### config.mk
export PLATFORM = ihp-sg13g2
export DESIGN_NAME = line_sensor_adc
export DESIGN_NICKNAME = d
export VERILOG_FILES = /design/src/rtl/line_sensor_adc.sv
export SDC_FILE = /design/constraint.sdc
export NUM_CORES = 1
export LEC_CHECK = 0
export ABC_CLOCK_PERIOD_IN_PS = 4900
export BUFFER_PORTS_ARGS = -buffer_cell sg13g2_buf_2
export CAP_MARGIN = 20
export CORE_AREA = 18 18 152 155
export CTS_CLUSTER_SIZE = 7
export DETAILED_ROUTE_END_ITERATION = 6
export DIE_AREA = 0 0 170 173
export PLACE_DENSITY = 0.68
export SYNTH_ARGS = -nofsm -noshare
export SYNTH_HDL_FRONTEND = slang
export SYNTH_SLANG_ARGS = --single-unit
export TNS_END_PERCENT = 5
### constraint.sdc
create_clock -name clk -period 4.9 [get_ports clk]
set_clock_uncertainty 0.05 [all_clocks]
set_input_delay 1.225 -clock clk [delete_from_list [all_inputs] [get_ports clk]]
set_output_delay 1.225 -clock clk [all_outputs]
set_load 0.005 [all_outputs]
### src/rtl/line_sensor_adc.sv
// SPI front end for the 8-channel 12-bit ADC: polls left/centre/right reflectance
// channels in rotation and turns each sweep into a hysteresis-filtered line vector.
module line_sensor_adc #(
   parameter int unsigned CLK_DIV   = 25,
   parameter logic [2:0]  CH_LEFT   = 3'd0,
   parameter logic [2:0]  CH_CENTER = 3'd1,
   parameter logic [2:0]  CH_RIGHT  = 3'd2,
   parameter logic [11:0] THRESH_HI = 12'd1800,
   parameter logic [11:0] THRESH_LO = 12'd1400,
   parameter int unsigned GAP_CYC   = 50
) (
   input  logic        clk,
   input  logic        rst_n,
   output logic        adc_cs_n,
   output logic        adc_sck,
   output logic        adc_din,
   input  logic        adc_dout,
   output logic [2:0]  adc_data,
   output logic        sensor_valid,
   output logic [11:0] raw_left,
   output logic [11:0] raw_center,
   output logic [11:0] raw_right
);

   typedef enum logic [1:0] {S_GAP, S_FRAME, S_LATCH} state_e;

   localparam int GW = (GAP_CYC > 1) ? $clog2(GAP_CYC) : 1;
   localparam logic [GW-1:0] GAP_LAST   = GW'(GAP_CYC - 1);
   localparam logic [7:0]    DIV_LAST   = 8'(CLK_DIV - 1);
   localparam logic [5:0]    HALF_LAST  = 6'd32;
   localparam logic [5:0]    HALF_DATA0 = 6'd10;
   localparam logic [1:0]    SEL_L = 2'd0;
   localparam logic [1:0]    SEL_C = 2'd1;
   localparam logic [1:0]    SEL_R = 2'd2;

   state_e        state_q, state_d;
   logic [GW-1:0] gap_cnt_q, gap_cnt_d;
   logic [7:0]    div_cnt_q, div_cnt_d;
   logic [5:0]    half_q, half_d;
   logic          cs_n_q, cs_n_d;
   logic          sck_q, sck_d;
   logic          din_q, din_d;
   logic          sync1_q, sync2_q;
   logic [11:0]   res_q, res_d;
   logic [1:0]    cur_sel_q, cur_sel_d;
   logic [1:0]    prev_sel_q, prev_sel_d;
   logic          dummy_q, dummy_d;
   logic [11:0]   stg_l_q, stg_l_d;
   logic [11:0]   stg_c_q, stg_c_d;
   logic [11:0]   raw_l_q, raw_l_d;
   logic [11:0]   raw_c_q, raw_c_d;
   logic [11:0]   raw_r_q, raw_r_d;
   logic [2:0]    data_q, data_d;
   logic          valid_q, valid_d;
   logic [15:0]   frame_word;

   function automatic logic [2:0] sel_addr(input logic [1:0] sel);
      case (sel)
         SEL_C:   return CH_CENTER;
         SEL_R:   return CH_RIGHT;
         default: return CH_LEFT;
      endcase
   endfunction

   function automatic logic [1:0] sel_next(input logic [1:0] sel);
      case (sel)
         SEL_L:   return SEL_C;
         SEL_C:   return SEL_R;
         default: return SEL_L;
      endcase
   endfunction

   function automatic logic hyst(input logic [11:0] raw, input logic prev);
      if (raw >= THRESH_HI)
         return 1'b1;
      else if (raw < THRESH_LO)
         return 1'b0;
      else
         return prev;
   endfunction

   always_ff @(posedge clk or negedge rst_n) begin
      if (!rst_n) begin
         state_q    <= S_GAP;
         gap_cnt_q  <= '0;
         div_cnt_q  <= '0;
         half_q     <= '0;
         cs_n_q     <= 1'b1;
         sck_q      <= 1'b1;
         din_q      <= 1'b0;
         sync1_q    <= 1'b0;
         sync2_q    <= 1'b0;
         res_q      <= '0;
         cur_sel_q  <= SEL_L;
         prev_sel_q <= SEL_L;
         dummy_q    <= 1'b1;
         stg_l_q    <= '0;
         stg_c_q    <= '0;
         raw_l_q    <= '0;
         raw_c_q    <= '0;
         raw_r_q    <= '0;
         data_q     <= '0;
         valid_q    <= 1'b0;
      end else begin
         state_q    <= state_d;
         gap_cnt_q  <= gap_cnt_d;
         div_cnt_q  <= div_cnt_d;
         half_q     <= half_d;
         cs_n_q     <= cs_n_d;
         sck_q      <= sck_d;
         din_q      <= din_d;
         sync1_q    <= adc_dout;
         sync2_q    <= sync1_q;
         res_q      <= res_d;
         cur_sel_q  <= cur_sel_d;
         prev_sel_q <= prev_sel_d;
         dummy_q    <= dummy_d;
         stg_l_q    <= stg_l_d;
         stg_c_q    <= stg_c_d;
         raw_l_q    <= raw_l_d;
         raw_c_q    <= raw_c_d;
         raw_r_q    <= raw_r_d;
         data_q     <= data_d;
         valid_q    <= valid_d;
      end
   end

   always_comb begin
      state_d    = state_q;
      gap_cnt_d  = gap_cnt_q;
      div_cnt_d  = div_cnt_q;
      half_d     = half_q;
      cs_n_d     = cs_n_q;
      sck_d      = sck_q;
      din_d      = din_q;
      cur_sel_d  = cur_sel_q;
      prev_sel_d = prev_sel_q;
      dummy_d    = dummy_q;
      stg_l_d    = stg_l_q;
      stg_c_d    = stg_c_q;
      raw_l_d    = raw_l_q;
      raw_c_d    = raw_c_q;
      raw_r_d    = raw_r_q;
      data_d     = data_q;
      valid_d    = 1'b0;
      frame_word = {2'b00, sel_addr(cur_sel_q), 11'b0};

      // Sync delay is two clks, so sample one clk into the high half: the bit
      // taken is the one that was on adc_dout when SCK rose.
      res_d = res_q;
      if (state_q == S_FRAME && !half_q[0] && half_q >= HALF_DATA0 && div_cnt_q == 8'd1)
         res_d = {res_q[10:0], sync2_q};

      case (state_q)
         S_GAP: begin
            if (gap_cnt_q == GAP_LAST) begin
               state_d   = S_FRAME;
               cs_n_d    = 1'b0;
               div_cnt_d = '0;
               half_d    = '0;
            end else begin
               gap_cnt_d = gap_cnt_q + GW'(1);
            end
         end
         S_FRAME: begin
            if (div_cnt_q != DIV_LAST) begin
               div_cnt_d = div_cnt_q + 8'd1;
            end else begin
               div_cnt_d = '0;
               if (half_q == HALF_LAST) begin
                  // End of frame: result is for the channel addressed last frame.
                  state_d    = S_LATCH;
                  cs_n_d     = 1'b1;
                  din_d      = 1'b0;
                  prev_sel_d = cur_sel_q;
                  cur_sel_d  = sel_next(cur_sel_q);
                  if (dummy_q) begin
                     dummy_d = 1'b0;
                  end else begin
                     case (prev_sel_q)
                        SEL_L: stg_l_d = res_d;
                        SEL_C: stg_c_d = res_d;
                        default: begin
                           raw_l_d = stg_l_q;
                           raw_c_d = stg_c_q;
                           raw_r_d = res_d;
                           data_d  = {hyst(stg_l_q, data_q[2]),
                                      hyst(stg_c_q, data_q[1]),
                                      hyst(res_d,   data_q[0])};
                           valid_d = 1'b1;
                        end
                     endcase
                  end
               end else begin
                  half_d = half_q + 6'd1;
                  if (!half_q[0]) begin
                     sck_d = 1'b0;
                     din_d = frame_word[~half_q[4:1]];
                  end else begin
                     sck_d = 1'b1;
                  end
               end
            end
         end
         S_LATCH: begin
            state_d   = S_GAP;
            gap_cnt_d = '0;
         end
         default: state_d = S_GAP;
      endcase
   end

   assign adc_cs_n     = cs_n_q;
   assign adc_sck      = sck_q;
   assign adc_din      = din_q;
   assign adc_data     = data_q;
   assign sensor_valid = valid_q;
   assign raw_left     = raw_l_q;
   assign raw_center   = raw_c_q;
   assign raw_right    = raw_r_q;

endmodule

==> metrics.txt, run 1 <==
# TYPE chip_impl_metric gauge
chip_impl_info{name="run_status",value="finished, violations left"} 1
chip_impl_info{name="failed_checks",value="max-fanout violations"} 1
chip_impl_metric{name="synth.yosys.seq_area_share",unit="%"} 62.4
chip_impl_metric{name="pwr-share-comb",unit="%"} 0.8
chip_impl_metric{name="floorplan.die_area",unit="µm²"} 29400
chip_impl_metric{name="share_clk_of_total_power",unit="%"} 27.1
chip_impl_metric{name="route.vias.total",unit=""} 3021
chip_impl_metric{name="grt_overflow_total",unit=""} 0
chip_impl_metric{name="power.static_leakage",unit="nW"} 599
chip_impl_info{name="timing.critical_path.to_type",value="flop"} 1
chip_impl_metric{name="clockBufferDepth",unit=""} 2
chip_impl_metric{name="syn_inst",unit=""} 383
chip_impl_metric{name="setup_violations",unit=""} 0
chip_impl_metric{name="fin_worst_hold_slack",unit="ps"} 147
chip_impl_metric{name="routed-wl-metal3",unit="µm"} 5750
chip_impl_metric{name="initial_antenna_violation_count",unit=""} 0
chip_impl_metric{name="core_area",unit="µm²"} 18200
chip_impl_metric{name="layout_worst_path_cycle_share",unit="%"} 42.9
chip_impl_metric{name="drive_gt1_share",unit="%"} 14.8
chip_impl_metric{name="fin_tns_setup",unit="ps"} 0
chip_impl_metric{name="sequentialPowerShare",unit="%"} 72.0
chip_impl_metric{name="die_x",unit="µm"} 170
chip_impl_metric{name="final_cells",unit=""} 467
chip_impl_metric{name="cts-resized-gates",unit=""} 0
chip_impl_metric{name="syn2layout_area_growth",unit="%"} 11.0
chip_impl_info{name="timing.rr.start",value="div_cnt_q[2]"} 1
chip_impl_metric{name="post_synthesis_sequential_element_count",unit=""} 108
chip_impl_info{name="critical_path.startpoint_type",value="flop"} 1
chip_impl_info{name="hold_path.class",value="reg -> reg"} 1
chip_impl_metric{name="power.internal",unit="mW"} 1.44
chip_impl_metric{name="first_global_vias",unit=""} 3218
chip_impl_metric{name="power.share.switching",unit="%"} 12.7
chip_impl_metric{name="fin_nets",unit=""} 468
chip_impl_metric{name="post-place-ws",unit="ps"} 2510
chip_impl_metric{name="gpl.final_weighted_congestion",unit=""} 0.461
chip_impl_metric{name="boundaryPins",unit=""} 46
chip_impl_metric{name="finalCriticalPeriod",unit="ps"} 2100
chip_impl_info{name="cp-startpoint",value="div_cnt_q[2]"} 1
chip_impl_metric{name="drt-pass1-iter-count",unit=""} 4
chip_impl_metric{name="synth_warnings",unit=""} 1
chip_impl_metric{name="port_buffers",unit=""} 45
chip_impl_metric{name="cts-buffers-inserted",unit=""} 17
chip_impl_info{name="rsz0062_at_grt",value="no"} 1
chip_impl_info{name="clock_tree.root_cell",value="sg13g2_buf_4"} 1
chip_impl_metric{name="clkTransAtPathRegs",unit="ps"} 40
chip_impl_metric{name="avgSynthCellArea",unit="µm²"} 22.2
chip_impl_metric{name="placed_instance_count",unit=""} 446
chip_impl_info{name="kind_of_cell_adding_the_most_delay_to_the_critical_path",value="simple AND/OR/NAND/NOR gates"} 1
chip_impl_info{name="synth_common_cells",value="108 x sg13g2_dfrbpq_1, 74 x sg13g2_mux2_1, 27 x sg13g2_o21ai_1, 23 x sg13g2_nand2_1, 20 x sg13g2_nor2_1"} 1
chip_impl_metric{name="clk_latency",unit="ps"} 340
chip_impl_metric{name="vias_per_cell",unit=""} 6.47
chip_impl_metric{name="hold_buffers",unit=""} 0
chip_impl_metric{name="crit_required",unit="ps"} 5070
chip_impl_metric{name="fmax",unit="MHz"} 476
chip_impl_metric{name="drv_slew",unit=""} 0
chip_impl_metric{name="std_cell_rows",unit=""} 36
chip_impl_info{name="cts_tree",value="built"} 1
chip_impl_metric{name="worst_pin_slew",unit="ps"} 461
chip_impl_metric{name="grt_start_max_net_pins",unit=""} 17
chip_impl_metric{name="netlist.area_leader.share",unit="%"} 62.4
chip_impl_metric{name="ys_types",unit=""} 31
chip_impl_metric{name="initial_core_utilization",unit="%"} 46.7
chip_impl_metric{name="sum_of_routed_wire_segments_on_metal2",unit="µm"} 6740
chip_impl_metric{name="powerDensity",unit="nW/µm²"} 175
chip_impl_metric{name="route.final.wire_length",unit="µm"} 12700
chip_impl_metric{name="max_cap_violations",unit=""} 0
chip_impl_metric{name="postSynthNetCount",unit=""} 386
chip_impl_metric{name="cts.repair_timing.setup_buffer_count",unit=""} 0
chip_impl_metric{name="synth_area",unit="µm²"} 8480
chip_impl_info{name="cp_cell_sequence",value="nor4_2 > nand3_1 > nor4_2 > buf_1 > buf_1 > buf_1 > mux2_1"} 1
chip_impl_metric{name="final_cell_area",unit="µm²"} 9420
chip_impl_metric{name="cts_max_level",unit=""} 4
chip_impl_metric{name="floorplan.die.height",unit="µm"} 173
chip_impl_metric{name="drc_errors",unit=""} 0
chip_impl_metric{name="dpl_cell_area",unit="µm²"} 9000
chip_impl_metric{name="routed-wl-metal4",unit="µm"} 161
chip_impl_metric{name="grt_first_pass_wirelength",unit="µm"} 20600
chip_impl_metric{name="insertedDiodeCount",unit=""} 0
chip_impl_metric{name="track_usage",unit="%"} 6.04
chip_impl_metric{name="fanout_violations",unit=""} 1
chip_impl_info{name="synthMostInstantiatedCell",value="sg13g2_dfrbpq_1"} 1
chip_impl_metric{name="avgRoutedWirePerCell",unit="µm"} 27.1
chip_impl_metric{name="drt_iter0_drc",unit=""} 121
chip_impl_metric{name="well_tap_count",unit=""} 0
chip_impl_metric{name="final.setup.worst_slack",unit="ps"} 2800
chip_impl_metric{name="place.detailed.hpwl",unit="µm"} 9550
chip_impl_metric{name="tritoncts_num_sinks",unit=""} 108
chip_impl_info{name="synthDominantAreaCellType",value="sg13g2_dfrbpq_1"} 1
chip_impl_metric{name="slowest_delay",unit="ps"} 340
chip_impl_metric{name="timing.final.hold_violations",unit=""} 0
chip_impl_metric{name="worst-path-buf-inv",unit=""} 3
chip_impl_metric{name="postRouteAntennaNets",unit=""} 0
chip_impl_info{name="critical-path-top-cell-by-count",value="sg13g2_buf_1"} 1
chip_impl_info{name="critPathSlowestCell",value="sg13g2_nor4_2"} 1
chip_impl_metric{name="power.net_switching",unit="mW"} 0.209
chip_impl_metric{name="ir_drop",unit="mV"} 1.65
chip_impl_info{name="synth-main-ff-cell",value="sg13g2_dfrbpq_1"} 1
chip_impl_metric{name="critical_path_peak_fanout",unit=""} 8
chip_impl_metric{name="timing.slew.headroom",unit="%"} 81.6
chip_impl_info{name="post_synth_main_area_contributors",value="sg13g2_dfrbpq_1 62%, sg13g2_mux2_1 16%, sg13g2_o21ai_1 2.9%, sg13g2_a21oi_1 2.0%, sg13g2_nand2_1 2.0%"} 1
chip_impl_metric{name="endpoint_arrival_time_on_the_critical_path",unit="ps"} 2270
chip_impl_info{name="path_class",value="reg -> reg"} 1
chip_impl_info{name="holdCritStartpoint",value="sync1_q"} 1
-- per-layer routing --
metal / global-route usage [%] / part of all wire (%) / vias up
Metal1: - / - / 1606
Metal3: 10.0 / 45 / 27
Metal4: 0 / 1.3 / 0
Metal5: 0 / 0 / -
Metal2: 14.6 / 53 / 1388
-- worst paths after layout --
check | to | slack, ps | cells after the start
max reg2reg | raw_center[4] | 2800 | 7
max | raw_center[4] | 2800 | 7
min reg2reg | sync2_q | 150 | 0
min | sync2_q | 150 | 0
min in group asynchronous | div_cnt_q[7] | 1090 | 1
max in group asynchronous | res_q[4] | 2870 | 5
-- power by group through the flow --
stage / Combinational, mW / Clock (mW) / Sequential (mW)
global route: 0.0155 / 0.490 / 1.19
floorplan: 0.0000399 / 0 / 1.20
finish: 0.0138 / 0.447 / 1.19
global placement: 0.0138 / 0 / 1.20
CTS: 0.0143 / 0.458 / 1.19
detailed placement: 0.0142 / 0 / 1.20
-- logic make-up (layout without fill, tap and decap cells) --
logic type / count (synthesis) / count (layout) / share of synthesized area [%]
mux: 77 / 77 / 16.5
simple gates: 112 / 112 / 12.3
xor+xnor: 3 / 3 / 0.513
buf+inv: 32 / 116 / 2.61
flops: 108 / 108 / 62.4
compound gates: 51 / 51 / 5.65
-- through the flow --
stage | utilization, % | total power, mW
floorplan | - | 1.20
global placement | 49.6 | 1.21
detailed placement | 49.6 | 1.21
CTS | 51.9 | 1.66
global route | 51.9 | 1.69
finish | 51.9 | 1.65
-- state kept, by name, indices dropped and copies added (netlist names), 2 cells and up --
name        cells
stg_c_q        12
raw_right      12
raw_center     12
state_q         2
prev_sel_q      2
gap_cnt_q       6
raw_left       12
stg_l_q        12
adc_data        3
half_q          6
res_q          12
div_cnt_q       8
cur_sel_q       2
-- cell type report --
cell class / instances / area [µm²]
Timing Repair Buffer: 78 / 648
Clock buffer: 17 / 392
Fill cell: 992 / 8740
Inverter: 17 / 92.5
Sequential cell: 108 / 5290
Multi-Input combinational cell: 243 / 2970
Clock inverter: 4 / 21.8
-- cell usage in the layout (no fill, tap or decap), drive strengths merged, types with 5 or more instances in the layout --
| master | instances |
|---|---|
| a21oi | 19 |
| buf | 95 |
| dfrbpq | 108 |
| inv | 21 |
| mux2 | 77 |
| nand2 | 23 |
| nand2b | 8 |
| nand3 | 13 |
| nand4 | 13 |
| nor2 | 20 |
| nor2b | 10 |
| nor3 | 5 |
| nor4 | 7 |
| o21ai | 27 |
No activity file was read; power rests on OpenSTA's default activity.
==> run 2, diff against run 1 <==
ABC_AREA = 1   (was not set)
ABC_CLOCK_PERIOD_IN_PS = 1700   (was 4900)
CORE_AREA = 18 18 153 156   (was 18 18 152 155)
DIE_AREA = 0 0 171 174   (was 0 0 170 173)
PLACE_DENSITY = 0.7   (was 0.68)
clock period = 1.7 ns   (was 4.9 ns; I/O delays follow)
==> run 2 against run 1 <==
The flow still finishes with violations (max-fanout violations). Count of clock-buffer cells in the layout did not move. Critical path type unchanged. First-iteration DRC count rose by 49%. Critical endpoint is now adc_data[0]. Worst setup slack got worse by 2700 ps. Largest cell class unchanged.
==> metrics.txt, run 2 <==
# TYPE chip_impl_metric gauge
chip_impl_metric{name="syn_inst",unit=""} 508
chip_impl_info{name="endpoint_of_the_most_critical_register_to_register_path",value="adc_data[0]"} 1
chip_impl_metric{name="vias_per_cell",unit=""} 5.88
chip_impl_metric{name="floorplan.die_area",unit="µm²"} 29800
chip_impl_metric{name="route.vias.total",unit=""} 3622
chip_impl_metric{name="post-place-ws",unit="ps"} 60.9
chip_impl_metric{name="drt-pass1-iter-count",unit=""} 5
chip_impl_metric{name="r2r_setup_slack",unit="ps"} 120
chip_impl_metric{name="gpl.final_weighted_congestion",unit=""} 0.453
chip_impl_info{name="critical-path-top-cell-by-count",value="sg13g2_nand2_1"} 1
chip_impl_metric{name="grt_first_pass_wirelength",unit="µm"} 23200
chip_impl_info{name="hold_path.class",value="in -> reg"} 1
chip_impl_info{name="clock_tree.root_cell",value="sg13g2_buf_4"} 1
chip_impl_metric{name="drv_slew",unit=""} 0
chip_impl_metric{name="timing.critical_path.depth",unit=""} 14
chip_impl_info{name="synthMostInstantiatedCell",value="sg13g2_dfrbpq_1"} 1
chip_impl_metric{name="timing.slew.headroom",unit="%"} 90.0
chip_impl_metric{name="initial_antenna_violation_count",unit=""} 0
chip_impl_metric{name="clk_latency",unit="ps"} 340
chip_impl_info{name="timing.rr.start",value="state_q[0]"} 1
chip_impl_info{name="rsz0062_at_grt",value="yes"} 1
chip_impl_metric{name="routed-wl-metal3",unit="µm"} 6040
chip_impl_metric{name="power.static_leakage",unit="nW"} 582
chip_impl_metric{name="fmax",unit="MHz"} 631
chip_impl_metric{name="core_area",unit="µm²"} 18300
chip_impl_metric{name="routed-wl-metal4",unit="µm"} 296
chip_impl_info{name="kind_of_cell_adding_the_most_delay_to_the_critical_path",value="simple AND/OR/NAND/NOR gates"} 1
chip_impl_info{name="cp-startpoint",value="state_q[0]"} 1
chip_impl_info{name="cp-endpoint",value="adc_data[0]"} 1
chip_impl_metric{name="fin_util",unit="%"} 53.2
chip_impl_metric{name="floorplan.die.height",unit="µm"} 174
chip_impl_metric{name="netlist.area_leader.share",unit="%"} 61.7
chip_impl_metric{name="post_synthesis_sequential_element_count",unit=""} 108
chip_impl_metric{name="final.setup.worst_slack",unit="ps"} 115
chip_impl_info{name="critPathSlowestCell",value="sg13g2_dfrbpq_1"} 1
chip_impl_metric{name="cts-buffers-inserted",unit=""} 17
chip_impl_metric{name="fin_nets",unit=""} 617
chip_impl_metric{name="timing.final.hold_violations",unit=""} 0
chip_impl_metric{name="synth_area",unit="µm²"} 8570
chip_impl_metric{name="route.final.wire_length",unit="µm"} 14100
chip_impl_metric{name="postSynthNetCount",unit=""} 511
chip_impl_metric{name="die_x",unit="µm"} 171
chip_impl_metric{name="syn2layout_area_growth",unit="%"} 13.6
chip_impl_metric{name="boundaryPins",unit=""} 46
chip_impl_metric{name="slowest_delay",unit="ps"} 220
chip_impl_metric{name="ir_drop",unit="mV"} 10.9
chip_impl_metric{name="track_usage",unit="%"} 6.75
chip_impl_info{name="timing.critical_path.to_type",value="flop"} 1
chip_impl_metric{name="first_global_vias",unit=""} 3768
chip_impl_metric{name="synth_warnings",unit=""} 1
chip_impl_metric{name="hold_buffers",unit=""} 0
chip_impl_metric{name="fillCellCount",unit=""} 1028
chip_impl_metric{name="crit_required",unit="ps"} 1880
chip_impl_metric{name="timing.reg2reg.worst_path_depth",unit=""} 14
chip_impl_metric{name="cts_max_level",unit=""} 4
chip_impl_metric{name="initial_core_utilization",unit="%"} 46.9
chip_impl_metric{name="drt_iter0_drc",unit=""} 180
chip_impl_metric{name="totalPowerFinal",unit="mW"} 4.78
chip_impl_metric{name="avgSynthCellArea",unit="µm²"} 16.9
chip_impl_metric{name="clkTransAtPathRegs",unit="ps"} 40
chip_impl_metric{name="layout_worst_path_cycle_share",unit="%"} 93.2
chip_impl_metric{name="drive_gt1_share",unit="%"} 14.9
chip_impl_info{name="synth_common_cells",value="108 x sg13g2_dfrbpq_1, 101 x sg13g2_nand2_1, 74 x sg13g2_inv_1, 74 x sg13g2_o21ai_1, 40 x sg13g2_nor2_1"} 1
chip_impl_metric{name="max_cap_violations",unit=""} 0
chip_impl_info{name="critical_path.startpoint_type",value="flop"} 1
chip_impl_metric{name="critical_path_peak_fanout",unit=""} 8
chip_impl_info{name="cts_tree",value="built"} 1
chip_impl_info{name="path_class",value="reg -> reg"} 1
chip_impl_metric{name="endpoint_arrival_time_on_the_critical_path",unit="ps"} 1760
chip_impl_metric{name="drc_errors",unit=""} 0
chip_impl_metric{name="worst_pin_slew",unit="ps"} 252
chip_impl_metric{name="worst-path-buf-inv",unit=""} 3
chip_impl_info{name="synth-main-ff-cell",value="sg13g2_dfrbpq_1"} 1
chip_impl_metric{name="avgRoutedWirePerCell",unit="µm"} 22.9
chip_impl_metric{name="grt_start_max_net_pins",unit=""} 17
chip_impl_metric{name="fin_worst_hold_slack",unit="ps"} 118
chip_impl_metric{name="std_cell_rows",unit=""} 36
chip_impl_info{name="final_cell_mix",value="108 x sg13g2_dfrbpq_1, 100 x sg13g2_nand2_1, 78 x sg13g2_inv_1, 74 x sg13g2_o21ai_1, 55 x sg13g2_buf_2"} 1
chip_impl_info{name="uppermost_routed_layer",value="Metal4"} 1
chip_impl_metric{name="finalCriticalPeriod",unit="ps"} 1580
chip_impl_metric{name="fanout_violations",unit=""} 1
chip_impl_info{name="post_synth_main_area_contributors",value="sg13g2_dfrbpq_1 62%, sg13g2_nand2_1 8.6%, sg13g2_o21ai_1 7.8%, sg13g2_inv_1 4.7%, sg13g2_nor2_1 3.4%"} 1
chip_impl_metric{name="sum_of_routed_wire_segments_on_metal2",unit="µm"} 7790
chip_impl_info{name="run_status",value="finished, violations left"} 1
chip_impl_metric{name="port_buffers",unit=""} 45
chip_impl_info{name="cp_cell_sequence",value="inv_2 > nor2_2 > nand2_2 > nor2_1 > nand3_1 > buf_2 > buf_2 > nand2b_1 > o21ai_1 > nor3_1 > nand2_1 > nand2_1 > nand2_1 > nand2_1"} 1
chip_impl_metric{name="synth.yosys.seq_area_share",unit="%"} 61.7
chip_impl_metric{name="place.detailed.hpwl",unit="µm"} 10900
chip_impl_metric{name="well_tap_count",unit=""} 0
chip_impl_metric{name="setup_violations",unit=""} 0
chip_impl_info{name="layout.cells.most_common",value="sg13g2_dfrbpq_1"} 1
chip_impl_info{name="synthDominantAreaCellType",value="sg13g2_dfrbpq_1"} 1
chip_impl_metric{name="tritoncts_num_sinks",unit=""} 108
chip_impl_info{name="failed_checks",value="max-fanout violations"} 1
chip_impl_metric{name="ys_types",unit=""} 25
chip_impl_metric{name="powerDensity",unit="nW/µm²"} 490
chip_impl_metric{name="insertedDiodeCount",unit=""} 0
chip_impl_metric{name="postRouteAntennaNets",unit=""} 0
chip_impl_metric{name="grt_overflow_total",unit=""} 0
chip_impl_metric{name="clockBufferDepth",unit=""} 2
## run 2: cell types whose count changed after synthesis, moves of 5 or more
cell	before	now
sg13g2_nor2_2	0	5
sg13g2_nand3_1	13	22
sg13g2_buf_1	10	4
sg13g2_o21ai_1	27	74
sg13g2_mux2_1	74	12
sg13g2_inv_1	17	74
sg13g2_nor3_1	4	17
sg13g2_nand4_1	13	3
sg13g2_nand2_2	0	5
sg13g2_nor2b_1	10	2
sg13g2_nor2_1	20	40
sg13g2_nand2_1	23	101
## run 2: kinds of logic after synthesis
group	after synthesis	synth area share, %
AO/OA/AOI/OAI	92	9.78
XOR/XNOR	2	0.339
buffers and inverters	89	6.29
flip-flops	108	61.7
multiplexers	12	2.54
AND/OR/NAND/NOR	205	19.3
## run 2: worst reg2reg max path: cells and delay by family (launching register included)
kind	cells	stage delay, ps
AO/OA/AOI/OAI	1	100
buffers and inverters	3	290
flip-flops	1	220
AND/OR/NAND/NOR	10	820
## run 2: per-layer routing
metal   GRT usage [%]  vias to the layer above
Metal5              0                        -
Metal4              0                        0
Metal3           10.7                       56
Metal2           16.9                     1634
Metal1              -                     1932
## run 2: how the worst min path moves through the flow
stage	startpoint	to	slack, ps	cells past startpoint
floorplan	sync1_q	sync2_q	130	0
global placement	sync1_q	sync2_q	140	0
detailed placement	sync1_q	sync2_q	150	0
CTS	adc_dout	sync1_q	100	1
global route	adc_dout	sync1_q	70	1
finish	adc_dout	sync1_q	120	1
## run 2: stage by stage
stage                     std cells  TNS (ps)  cell area, µm²
after floorplan                 508         0            8570
after global placement          590         0            9270
after detailed placement        590         0            9270
after CTS                       611         0            9690
after global routing            616     -21.0            9740
final                           616         0            9740
## run 2: repair_timing
action / in CTS / in global routing
setup endpoints to repair: 0 / 5
gates resized for setup: 0 / 3
setup buffers: 0 / 5
endpoints found under the hold margin: 0 / 0
## run 2: layout make-up
cell class / count / area (µm²) / share of cell area [%]
clock inverters: 4 / 21.8 / 0.224
flip-flops and latches: 108 / 5290 / 54.3
clock buffers: 17 / 392 / 4.03
inverters: 76 / 417 / 4.29
multi-input cells: 311 / 2750 / 28.3
repair buffers: 100 / 864 / 8.87
## run 2: where the power goes
group | total (mW) | internal (mW) | switching (mW)
registers | 3.42 | 3.42 | 0.000463
clock network | 1.31 | 0.718 | 0.592
logic | 0.0433 | 0.00819 | 0.0350
